### src/rtl/rsv_pkg.sv
// Shared router select definitions for the 6-way mux and demux.
// Port numbering and the 3-bit select encoding live here.
package rsv_pkg;

    localparam int NUM_PORTS = 6;
    localparam int SEL_WIDTH = 3;

    typedef logic [SEL_WIDTH-1:0] sel_t;
    typedef logic [2:0]           port_t;

    localparam port_t PORT_A = 3'd0;
    localparam port_t PORT_B = 3'd1;
    localparam port_t PORT_C = 3'd2;
    localparam port_t PORT_D = 3'd3;
    localparam port_t PORT_E = 3'd4;
    localparam port_t PORT_F = 3'd5;

    // sel[1] is a don't-care once sel[2] picks the E/F pair.
    function automatic port_t sel_to_port(input sel_t sel);
        port_t p;
        unique case (1'b1)
            sel[2] &  sel[0]: p = PORT_F;
            sel[2] & ~sel[0]: p = PORT_E;
            default:          p = {1'b0, sel[1:0]};
        endcase
        return p;
    endfunction

endpackage

### src/rtl/demux_fifo.sv
// Single-clock FIFO for one demux output port.
// Head entry is always visible on head; storage clears on reset.
module demux_fifo #(
    parameter int WIDTH = 16,
    parameter int DEPTH = 2
) (
    input  logic             clk,
    input  logic             rst_n,
    input  logic             push,
    input  logic [WIDTH-1:0] wdata,
    input  logic             pop,
    output logic [WIDTH-1:0] head,
    output logic             full,
    output logic             empty
);

    localparam int PW = $clog2(DEPTH);
    localparam int CW = $clog2(DEPTH + 1);

    logic [WIDTH-1:0] mem [DEPTH];
    logic [PW-1:0]    wr_ptr;
    logic [PW-1:0]    rd_ptr;
    logic [CW-1:0]    count;
    logic             do_push;
    logic             do_pop;

    assign full    = (count == CW'(DEPTH));
    assign empty   = (count == '0);
    assign do_push = push & ~full;
    assign do_pop  = pop & ~empty;
    assign head    = mem[rd_ptr];

    // Pointers are power-of-two wide, so plain increment wraps.
    always_ff @(posedge clk or negedge rst_n) begin
        if (!rst_n) begin
            for (int i = 0; i < DEPTH; i++) begin
                mem[i] <= '0;
            end
            wr_ptr <= '0;
            rd_ptr <= '0;
            count  <= '0;
        end else begin
            if (do_push) begin
                mem[wr_ptr] <= wdata;
                wr_ptr      <= wr_ptr + 1'b1;
            end
            if (do_pop) begin
                rd_ptr <= rd_ptr + 1'b1;
            end
            unique case ({do_push, do_pop})
                2'b10:   count <= count + 1'b1;
                2'b01:   count <= count - 1'b1;
                default: count <= count;
            endcase
        end
    end

endmodule

### src/rtl/demux1to6_buf.sv
// Buffered 1-to-6 flit distributor with one FIFO per output port.
// in_ready looks only at the addressed FIFO; pops give no same-cycle credit.
module demux1to6_buf
    import rsv_pkg::*;
#(
    parameter int WIDTH = 16,
    parameter int DEPTH = 2
) (
    input  logic                     clk,
    input  logic                     rst_n,
    input  logic [WIDTH-1:0]         in_data,
    input  logic [SEL_WIDTH-1:0]     in_sel,
    input  logic                     in_valid,
    output logic                     in_ready,
    output logic [NUM_PORTS*WIDTH-1:0] out_data,
    output logic [NUM_PORTS-1:0]     out_valid,
    input  logic [NUM_PORTS-1:0]     out_ready
);

    port_t                idx;
    logic [NUM_PORTS-1:0] hit;
    logic [NUM_PORTS-1:0] push;
    logic [NUM_PORTS-1:0] full;
    logic [NUM_PORTS-1:0] empty;

    assign idx = sel_to_port(in_sel);

    always_comb begin
        hit = '0;
        for (int k = 0; k < NUM_PORTS; k++) begin
            hit[k] = (idx == 3'(k));
        end
    end

    assign in_ready  = |(hit & ~full);
    assign push      = hit & {NUM_PORTS{in_valid & in_ready}};
    assign out_valid = ~empty;

    for (genvar k = 0; k < NUM_PORTS; k++) begin : g_port
        demux_fifo #(
            .WIDTH(WIDTH),
            .DEPTH(DEPTH)
        ) u_fifo (
            .clk  (clk),
            .rst_n(rst_n),
            .push (push[k]),
            .wdata(in_data),
            .pop  (out_ready[k]),
            .head (out_data[k*WIDTH +: WIDTH]),
            .full (full[k]),
            .empty(empty[k])
        );
    end

endmodule
### config.mk
export PLATFORM = ihp-sg13g2
export DESIGN_NAME = demux1to6_buf
export DESIGN_NICKNAME = d
export VERILOG_FILES = /design/src/rtl/rsv_pkg.sv /design/src/rtl/demux_fifo.sv /design/src/rtl/demux1to6_buf.sv
export SDC_FILE = /design/constraint.sdc
export NUM_CORES = 1
export LEC_CHECK = 0
export BUFFER_PORTS_ARGS = -buffer_cell sg13g2_buf_1
export CAP_MARGIN = 10
export CORE_AREA = 22 22 216 181
export CTS_CLUSTER_DIAMETER = 50
export DETAILED_ROUTE_END_ITERATION = 7
export DIE_AREA = 0 0 238 203
export PLACE_DENSITY = 0.84
export SLEW_MARGIN = 10
export SYNTH_ARGS = -nofsm -noshare
export SYNTH_HDL_FRONTEND = slang
export SYNTH_SLANG_ARGS = --single-unit
### constraint.sdc
create_clock -name clk -period 2.81 [get_ports clk]
set_input_delay 0.4215 -clock clk [delete_from_list [all_inputs] [get_ports clk]]
set_output_delay 0.4215 -clock clk [all_outputs]
set_load 0.01 [all_outputs]
Yosys cells after proc, flatten, opt, wreduce, memory -nomap -nowiden. Index checks and enable logic that the tools add are counted.

Flip-flop bits (word level): 216. Latch bits: 0. Bits in writable memories: 0. ROM bits: 0. Input bits: 28. Output and inout port bits: 103. Word-level logic and storage cells: 202. Memories kept: 0.

$add $sub $neg: 24. Multipliers: 0. Div/mod/pow operators: 0. Order comparisons: 18. Equal/unequal tests: 23. Shifts and indexed selects: 0. Mux-type cells: 43. Bitwise operators: 44. Reductions and logical operators: 20.

Operators with widths (count): $mux 16 (24); $bwmux 32 (6); $demux 16 s1 (6); $eq 2x2->1 const B (12); $ge 2x2->1 const B (12); $not 1->2 (12); $pmux 2 s2 (6); $and 1x1->1 (15); $not 1->1 (13); $add 1x1->1 const B (12); $add 2x1->2 const B (6); $and 6x6->6 (2); $eq 2x1->1 const B (6); $logic_not 2->1 (6); $lt 2x1->1 const B (6); $not 6->6 (2); $reduce_bool 2->1 (6); $sub 2x1->2 const B (6); $eq 3x2->1 const B (2); $eq 3x3->1 const B (2); $logic_and 1x1->1 (6); $pmux 3 s2 (1); $reduce_or 6->1 (1); $eq 3x1->1 const B (1); $logic_not 3->1 (1).

Depth between registers and ports, before layout. Gate-level depths: netlist of run 1.

Word-level depth: 11. Mapped depth: 9. Mapped depth without buffers: 4.

By module. Synthesis of run 1 repeated with hierarchy kept, for this count alone.

Cell total of the unflattened synthesis: 669. Area, all modules: 17623.3 um2.

By module, submodules not included: demux_fifo (g_port[1].u_fifo ...) (times used 4, cells each 108, area an instance 2903.0 um2); demux_fifo (g_port[0].u_fifo ...) (times used 2, cells each 108, area an instance 2904.9 um2); demux1to6_buf (times used 1, cells each 21, area an instance 201.4 um2).

Least setup slack after synthesis of run 1. No wires, ideal clock.

Kind: in2reg. Start point: in in_sel[2]. End point: reg g_port[3].u_fifo.mem[21] (netlist bit). Library setup time: 122 ps. Arrival: 1287 ps. Slack: 1401 ps. Stages on the path: 9. Buffers on the path: 5. Path through: buf_8 -> nor2b_2 -> buf_8 -> and4_1 -> buf_2 -> nor2b_2 -> buf_8 -> buf_16 -> mux2_1.

Cells in the longest elaborated chain, start to end: 8. Elaborated cells between the ends (all ways): 14. Those cells by class: eq/ne: 5; mux: 1; bitwise: 6; reduce/logical: 2.

Ends and longest elaborated chain: start, declared (line demux1to6_buf.sv:12) `input logic [SEL_WIDTH-1:0] in_sel,`; $and 1x1->1, on equally long branches (line rsv_pkg.sv:23, rsv_pkg.sv:22); $pmux 3 s2 * (line rsv_pkg.sv:21) `unique case (1'b1)`; $eq 3x1->1, or another cell as far along (line demux1to6_buf.sv:31) `hit[k] = (idx == 3'(k));`; $and 6x6->6 (line demux1to6_buf.sv:35) `assign in_ready = |(hit & ~full);`; $reduce_or 6->1 (line demux1to6_buf.sv:35); $and 1x1->1 (line demux1to6_buf.sv:36) `assign push = hit & {NUM_PORTS{in_valid & in_ready}};`; $and 6x6->6 * (line demux1to6_buf.sv:36); $and 1x1->1 * (line demux_fifo.sv:29) `assign do_push = push & ~full;`; end signal, assigned by index (line demux_fifo.sv:44) `mem[wr_ptr] <= wdata;`; end, declared (line demux_fifo.sv:20) `logic [WIDTH-1:0] mem [DEPTH];`.

Mark *: on every way between the ends. The rest lies on a longest branch, timed or not. A chain may end at the register's enable or synchronous reset.

Worst setup path after layout of run 1.
Start point: reg g_port[1].u_fifo.rd_ptr. End point: out out_data[26].

Cells in the longest elaborated chain, start to end: 4.

Ends and longest elaborated chain: start, declared (line demux_fifo.sv:22) `logic [PW-1:0] rd_ptr;`; start signal, assigned (line demux_fifo.sv:48) `rd_ptr <= rd_ptr + 1'b1;`; $not 1->2 (not written as such) (line demux_fifo.sv:31) `assign head = mem[rd_ptr];`; $mux 16 (not written as such) (3 in a row) (line demux_fifo.sv:31); end, declared (line demux1to6_buf.sv:15) `output logic [NUM_PORTS*WIDTH-1:0] out_data,`.

Every way passes these cells. The select of a mux whose other input is x is not followed.

==> flow_summary.json, run 1 <==
{
  "leakagePower_nw": 783,
  "wl_metal4_um": 352,
  "vias_per_cell": 6.54,
  "cts-htree-levels": 3,
  "cts_setup_buffers": 0,
  "drt_iter0_markers": 224,
  "hold_path.class": "reg -> reg",
  "slew_headroom_pct": 72.4,
  "setup_viol": 0,
  "finalHoldViolations": 0,
  "syn2layout_area_growth_pct": 14.2,
  "worst-setup-path-type": "reg -> out",
  "fmax_ghz": 0.551,
  "taps": 0,
  "metal2_length_um": 16600,
  "die_area_sq_mm": 0.0483,
  "ir_drop_mv": 6.08,
  "diodes": 0,
  "clock_path_buffers": 3,
  "fp.dieW_um": 238,
  "firstDrtPassIters": 4,
  "ys_top_cells_by_area": "dfrbpq_1, mux2_1, buf_8",
  "syn_nets": 709,
  "end_kind": "primary output",
  "dr_wl_metal3_um": 14600,
  "fin_crit_sh_pct": 64.6,
  "root_buffer": "buf_8",
  "antenna_found_initial": 0,
  "design.core.area_sq_mm": 0.0301,
  "synth_area_sq_mm": 0.0179,
  "routed_wl_um": 31600,
  "detail_route.wl_per_cell_um": 35.6,
  "cap_violations": 0,
  "cts.sinks": 216,
  "clock_skew_ns": 0.00848,
  "grt-ovfl-total": 0,
  "yosysTopAreaCellShare_pct": 59.2,
  "arrival_ns": 1.39,
  "numCtsBuffers": 38,
  "yosysTopAreaCell": "dfrbpq_1",
  "syn_avg_cell_area_sq_um": 26.2,
  "grt_pass1_wl_um": 48600,
  "chipHeight_um": 203,
  "worst_pin_slew_ns": 0.691,
  "final.min_clock_period_ns": 1.82,
  "final_core_util_pct": 67.9,
  "synth_compound_area_share_pct": 0.873,
  "dp_slack_ns": 0.700,
  "muxShareOfSynthArea_pct": 29.7,
  "vias": 5797,
  "cts_hold_buf": 0,
  "synth.yosys.seq_area_share_pct": 59.2,
  "drc": 0,
  "fin_setup_tns_ns": 0,
  "synthCells": 681,
  "clkTransAtPathRegs_ns": 0.02,
  "hpwl_um": 24400,
  "synth_comb_area_leader": "multiplexers",
  "cts_tree": "built",
  "initial_core_util_pct": 59.5,
  "row_count": 41,
  "grt_start_max_net_pins": 9,
  "ant_nets": 0,
  "worst_ep_required_time_ns": 2.39,
  "r2r_slack_ns": 1.12,
  "status": "completed",
  "ys_ff_latch": 216,
  "drive_gt1_share_pct": 7.44,
  "clk_latency_ns": 0.28,
  "grt_setup_unrepaired": "false",
  "cp_max_fo": 8,
  "holdWs_ns": 0.296,
  "portBuffers": 130,
  "gp_congestion": 0.550,
  "synth.distinct_cells": 28,
  "synth_xor_area_share_pct": 1.54,
  "ys_warn_count": 1,
  "p_per_area_mw_per_mm2": 619,
  "post_cts_resized": 0,
  "first_global_vias": 6484,
  "grt.total_usage_pct": 8.59,
  "ios": 131,
  "crit_path_start_kind": "register",
  "fanout_violations": 0,
  "slew_viol_final": 0,
  "synth-simple-area-share_pct": 3.68,
  "layout_setup_ws_ns": 0.994,
  "nNetsFinal": 907
}
## per-stage QoR
| stage | instances | total power (W) | area [sq um] |
|---|---|---|---|
| global route | 887 | 0.0131 | 20400 |
| detailed placement | 839 | 0.00982 | 18700 |
| global placement | 839 | 0.00968 | 18700 |
| finish | 887 | 0.0126 | 20400 |
| CTS | 887 | 0.0127 | 20400 |
| floorplan | 681 | 0.00863 | 17900 |
## critical path: stages (launching register included)
cell and delay [ns]:
dfrbpq_1 0.28, buf_1 0.19, buf_1 0.26, mux2_1 0.27
buf_1 0.12
## registers in the layout (all words and copies together) (netlist names)
name,flops
g_port.u_fifo.count,12
g_port.u_fifo.mem,192
g_port.u_fifo.rd_ptr,6
g_port.u_fifo.wr_ptr,6
## worst paths after layout
| kind | cells after the start | endpoint | startpoint |
|---|---|---|---|
| max | 4 | out_data[26] | g_port[1].u_fifo.rd_ptr |
| min | 1 | g_port[3].u_fifo.wr_ptr | g_port[3].u_fifo.wr_ptr |
| max reg2reg | 5 | g_port[1].u_fifo.mem[29] | g_port[1].u_fifo.count[0] |
| min reg2reg | 1 | g_port[3].u_fifo.wr_ptr | g_port[3].u_fifo.wr_ptr |
| max in group asynchronous | 4 | g_port[4].u_fifo.mem[16] | rst_n |
| min in group asynchronous | 1 | g_port[0].u_fifo.mem[28] | rst_n |
## metal layers
metal	share of wire, %	vias to the layer above	track usage (%)
Metal5	0	-	0
Metal4	1.1	0	0.0361
Metal3	46	63	14.2
Metal2	53	2764	20.9
Metal1	-	2970	-
## layout make-up
type | count | area (sq um)
fill | 1221 | 9650
clock buffer | 43 | 1710
clock inverter | 5 | 36.3
sequential | 216 | 10600
multi-input combinational | 396 | 6400
inverter | 6 | 32.7
timing repair buffer | 221 | 1640
## cells in the final DEF, fill, tap and decap left out, types with 7 or more instances in the layout
| cell type | instances |
|---|---|
| buf_16 | 32 |
| inv_1 | 8 |
| dfrbpq_1 | 216 |
| or2_1 | 7 |
| and2_1 | 7 |
| mux2_1 | 284 |
| buf_8 | 12 |
| nand4_1 | 9 |
| o21ai_1 | 10 |
| nand2_1 | 9 |
| buf_1 | 213 |
| xnor2_1 | 15 |
| nand3_1 | 8 |
| nor2_1 | 8 |
## report_power, final
group          internal (W)  switching (W)
sequential          0.00616       0.000574
combinational       0.00174        0.00128
clock               0.00195       0.000925
total               0.00984        0.00278
## cells in the mapped netlist
master    instances
a21oi_1           3
a21o_1            3
xor2_1            4
nand3_1           8
inv_1             6
nor2b_2           3
nor2_1            8
nor2b_1           4
nor2_2            3
and4_1            1
and2_1            7
dfrbpq_1        216
nor3_1            2
xnor2_1          15
mux2_2            6
buf_16            2
buf_4             9
nand2_1           9
nand4_1           9
buf_8            15
or2_1             7
o21ai_1          10
buf_1            30
mux4_1            1
nand2b_1          5
buf_2             7
nand3b_1          4
mux2_1          284
## cells by family (layout without fill, tap and decap cells)
| kind of cell | after synthesis | count (layout) |
|---|---|---|
| multiplexers | 291 | 291 |
| flip-flops | 216 | 216 |
| AND/OR/NAND/NOR | 70 | 70 |
| buffers and inverters | 69 | 275 |
| XOR/XNOR | 19 | 19 |
| AO/OA/AOI/OAI | 16 | 16 |
Note: power is estimated with default switching activity, not from simulation.
==> run 2: changes to the inputs <==
Settings changed: CORE_AREA 22 22 216 181 to 22 22 220 183, DIE_AREA 0 0 238 203 to 0 0 242 205, PLACE_DENSITY 0.84 to 0.82.
Clock period 2.81 ns to 1.8 ns, I/O delays scaled along.
==> flow_summary.json, run 2 (synthesis results as in run 1) <==
{
  "status": "completed",
  "worst-setup-path-type": "reg -> out",
  "largest_reg_flops": 192,
  "hold_path.class": "in -> reg",
  "worst_ep_required_time_ns": 1.53,
  "root_buffer": "buf_8",
  "ant_nets": 0,
  "grt_pass1_wl_um": 49300,
  "row_count": 42,
  "drt_iter0_markers": 237,
  "cts_hold_buf": 0,
  "clock_skew_ns": 0.0110,
  "hp-start": "out_ready[2]",
  "grt_use_metal4_pct": 0.0885,
  "portBuffers": 130,
  "hold_path_depth": 2,
  "syn2layout_area_growth_pct": 15.0,
  "fillers": 1351,
  "firstDrtPassIters": 4,
  "post_cts_resized": 0,
  "holdWs_ns": 0.167,
  "numCtsBuffers": 38,
  "cts_tree": "built",
  "fin_crit_sh_pct": 83.1,
  "fanout_violations": 0,
  "ir_drop_mv": 11.3,
  "largestRegisters": "g_port.u_fifo.mem (192), g_port.u_fifo.count (12)",
  "cts-htree-levels": 3,
  "design.core.area_sq_mm": 0.0314,
  "r2r_start": "g_port[3].u_fifo.count[0]",
  "cts_setup_buffers": 0,
  "arrival_ns": 1.23,
  "r2r_slack_ns": 0.40,
  "detail_route.wl_per_cell_um": 35.4,
  "final.min_clock_period_ns": 1.50,
  "grt.total_usage_pct": 8.57,
  "grt_use_metal3_pct": 14.8,
  "taps": 0,
  "antenna_found_initial": 0,
  "clock_path_buffers": 3,
  "clkTransAtPathRegs_ns": 0.02,
  "p_per_area_mw_per_mm2": 959,
  "mostFrequentLayoutCells": "mux2_1, buf_1, dfrbpq_1, buf_16, xnor2_1",
  "top_register": "g_port.u_fifo.mem",
  "slew_headroom_pct": 86.6,
  "fp.dieW_um": 242,
  "mostFrequentLayoutCell": "mux2_1",
  "vias_per_cell": 6.43,
  "cap_violations": 0,
  "ios": 131,
  "diodes": 0,
  "nNetsFinal": 922,
  "hpwl_um": 24700,
  "grt_start_max_net_pins": 9,
  "grt_setup_unrepaired": "false",
  "regToRegEndpoint": "g_port[3].u_fifo.mem[29]",
  "first_global_vias": 6593,
  "clk_latency_ns": 0.29,
  "finalHoldViolations": 0,
  "cts.sinks": 216,
  "drive_gt1_share_pct": 8.52,
  "gp_congestion": 0.548,
  "leakagePower_nw": 852,
  "busiest_layer": "Metal2",
  "crit_path_start_kind": "register",
  "initial_core_util_pct": 56.9,
  "die_area_sq_mm": 0.0496,
  "vias": 5810,
  "grt-ovfl-total": 0,
  "reg2reg_depth": 5,
  "routed_wl_um": 32000,
  "place_area_sq_mm": 0.0188,
  "holdPathEnd": "g_port[2].u_fifo.count[1]",
  "end_kind": "primary output",
  "chipHeight_um": 205,
  "fin_setup_tns_ns": 0,
  "drc": 0,
  "slew_viol_final": 0,
  "design_area_sq_mm": 0.0206,
  "worst_pin_slew_ns": 0.336,
  "use_metal2_pct": 19.9,
  "cp_max_fo": 8,
  "setup_viol": 0,
  "fmax_ghz": 0.669
}
==> run 2: cell types whose count changed in the layout (fill, tap and decap cells not counted) <==
cell,change
buf_1,+5
buf_2,+5
buf_4,+4
inv_2,+3
inv_1,+1
inv_4,-1
==> run 2: worst max-delay path by stage <==
stage,to,cells after the start,slack [ns],start
6_report,out_data[11],3,0.30,g_port[0].u_fifo.rd_ptr
5_1_grt,out_data[10],3,0.22,g_port[0].u_fifo.rd_ptr
4_1_cts,out_data[11],3,0.27,g_port[0].u_fifo.rd_ptr
3_5_place_dp,g_port[3].u_fifo.mem[24],6,0.15,in_sel[1]
3_3_place_gp,g_port[3].u_fifo.mem[24],6,0.21,in_sel[1]
2_1_floorplan,g_port[3].u_fifo.mem[21],9,0.54,in_sel[2]
==> run 2: cell type report <==
cell class | instances | area (sq um) | area share [%]
repair buffers | 236 | 1800 | 8.77
inverters | 6 | 32.7 | 0.159
multi-input cells | 396 | 6400 | 31.1
clock inverters | 8 | 52.6 | 0.256
clock buffers | 42 | 1690 | 8.21
flip-flops and latches | 216 | 10600 | 51.5
==> run 2: critical path, cell delays in order, from the launching register on <==
cell and delay, ns:
dfrbpq_1 0.32, buf_1 0.29, mux2_1 0.23, buf_1 0.09
==> run 2: report_power, final <==
part,switching (W),internal (W)
registers,0.000950,0.00961
logic,0.00197,0.00272
clock network,0.00146,0.00300
==> run 2: through the flow <==
| step | setup slack (ns) | total power (W) | utilization [%] | cells |
|---|---|---|---|---|
| after floorplan | 0.542 | 0.0135 | - | 681 |
| after global placement | 0.212 | 0.0151 | 59.9 | 854 |
| after detailed placement | 0.145 | 0.0153 | 59.9 | 854 |
| after CTS | 0.274 | 0.0198 | 65.5 | 904 |
| after global routing | 0.219 | 0.0205 | 65.5 | 904 |
| final | 0.304 | 0.0197 | 65.5 | 904 |
==> run 2: layer usage <==
metal,part of all wire [%],routed length (um)
Metal2,52,16500
Metal3,48,15300
Metal4,0.72,231
Metal5,0.066,21
==> run 3: changes to the inputs <==
Clock period 1.8 ns to 1.4 ns, I/O delays scaled along.
==> flow_summary.json, run 3 (synthesis results as in run 1) <==
{
  "worst_ep_required_time_ns": 1.19,
  "hpwl_um": 25300,
  "grt_pass1_wl_um": 50000,
  "grt.total_usage_pct": 8.68,
  "syn2layout_area_growth_pct": 17.4,
  "clock_skew_ns": 0.0100,
  "clk_latency_ns": 0.29,
  "chipHeight_um": 205,
  "first_global_vias": 6610,
  "ir_drop_mv": 10.9,
  "grt_start_max_net_pins": 9,
  "finalHoldViolations": 0,
  "power_w": 0.0258,
  "antenna_found_initial": 0,
  "cp.buffers_inverters": 2,
  "cts-htree-levels": 3,
  "firstDrtPassIters": 4,
  "end_kind": "primary output",
  "initial_core_util_pct": 56.9,
  "root_buffer": "buf_8",
  "largest_reg_flops": 192,
  "drt_iter0_markers": 237,
  "detail_route.wl_per_cell_um": 35.4,
  "numCtsBuffers": 40,
  "gp_congestion": 0.545,
  "fmax_ghz": 0.768,
  "place_area_sq_mm": 0.0191,
  "slew_viol_final": 0,
  "drive_gt1_share_pct": 11.5,
  "fin_setup_tns_ns": 0,
  "fp.dieW_um": 242,
  "crit_path_start_kind": "register",
  "nNetsFinal": 935,
  "grt-ovfl-total": 0,
  "fillers": 1319,
  "fanout_violations": 0,
  "design_area_sq_mm": 0.0210,
  "dp_slack_ns": -0.0218,
  "top_register": "g_port.u_fifo.mem",
  "ant_nets": 0,
  "worst_pin_slew_ns": 0.242,
  "maxUsedRoutingLayer": "Metal4",
  "slew_headroom_pct": 90.4,
  "crit_chain": "buf_4 > mux2_1 > buf_1",
  "largestRegisters": "g_port.u_fifo.mem (192), g_port.u_fifo.count (12)",
  "wl_metal4_um": 502,
  "portBuffers": 130,
  "drc": 0,
  "cp_max_fo": 8,
  "dr_wl_metal3_um": 15200,
  "max_stage_delay_ns": 0.32,
  "metal2_length_um": 16800,
  "design.core.area_sq_mm": 0.0314,
  "diodes": 0,
  "p_per_area_mw_per_mm2": 1230,
  "die_area_sq_mm": 0.0496,
  "row_count": 42,
  "vias": 5854,
  "vias_per_cell": 6.38,
  "worst-setup-path-type": "reg -> out",
  "cts_tree": "built",
  "final.min_clock_period_ns": 1.30,
  "hold_path.class": "in -> reg",
  "cts.sinks": 216,
  "mostFrequentLayoutCells": "mux2_1, dfrbpq_1, buf_1, buf_16, buf_8",
  "cts_hold_buf": 0,
  "clkTransAtPathRegs_ns": 0.03,
  "cap_violations": 0,
  "ios": 131,
  "routed_wl_um": 32500,
  "leakagePower_nw": 837,
  "status": "completed",
  "clock_path_buffers": 3,
  "setup_viol": 0,
  "mostFrequentLayoutCell": "mux2_1",
  "critPathTopFamily": "flip-flops",
  "fin_crit_sh_pct": 93.0,
  "layout_setup_ws_ns": 0.0977,
  "taps": 0,
  "arrival_ns": 1.09,
  "cp_slowest_cell": "dfrbpq_1"
}
## run 3: final timing paths
check	from	to	slack, ns	depth (start not counted)
hold reg to reg	g_port[3].u_fifo.wr_ptr	g_port[3].u_fifo.wr_ptr	0.30	1
setup / recovery	g_port[5].u_fifo.rd_ptr	out_data[90]	0.1	3
hold / removal	out_ready[3]	g_port[3].u_fifo.count[1]	0.12	2
min in group asynchronous	rst_n	g_port[3].u_fifo.mem[24]	0.26	2
setup reg to reg	g_port[1].u_fifo.count[0]	g_port[1].u_fifo.mem[29]	0.15	6
max in group asynchronous	rst_n	g_port[2].u_fifo.mem[20]	0.70	4
## run 3: per-layer routing
layer	global-route usage, %	vias up
Metal5	0	-
Metal4	0.0885	0
Metal1	-	3033
Metal2	20.5	2760
Metal3	14.7	61
## run 3: power breakdown
group	internal, W	total [W]	switching [W]
combinational	0.00358	0.00611	0.00253
clock	0.00417	0.00611	0.00194
sequential	0.0124	0.0136	0.00121
total	0.0201	0.0258	0.00568
## run 3: repair_timing
item	in CTS	in global routing
setup buffers	0	1
cloned	0	0
resized for setup	1	7
setup endpoints to repair	8	24
## run 3: area by class of cell
class	instances	area (sq um)	area share, %
clock buffers	46	1830	8.70
clock inverters	7	47.2	0.225
inverters	6	32.7	0.156
multi-input cells	396	6410	30.5
flip-flops and latches	216	10600	50.4
repair buffers	247	2090	9.94
## run 3: stage by stage
step                hold slack (ns)  util [%]  cells
finish                        0.120      66.8    918
detailed placement            0.291      60.8    864
CTS                          0.0988      66.7    917
global placement              0.279      60.8    864
global route                  0.107      66.8    918
floorplan                     0.266         -    681
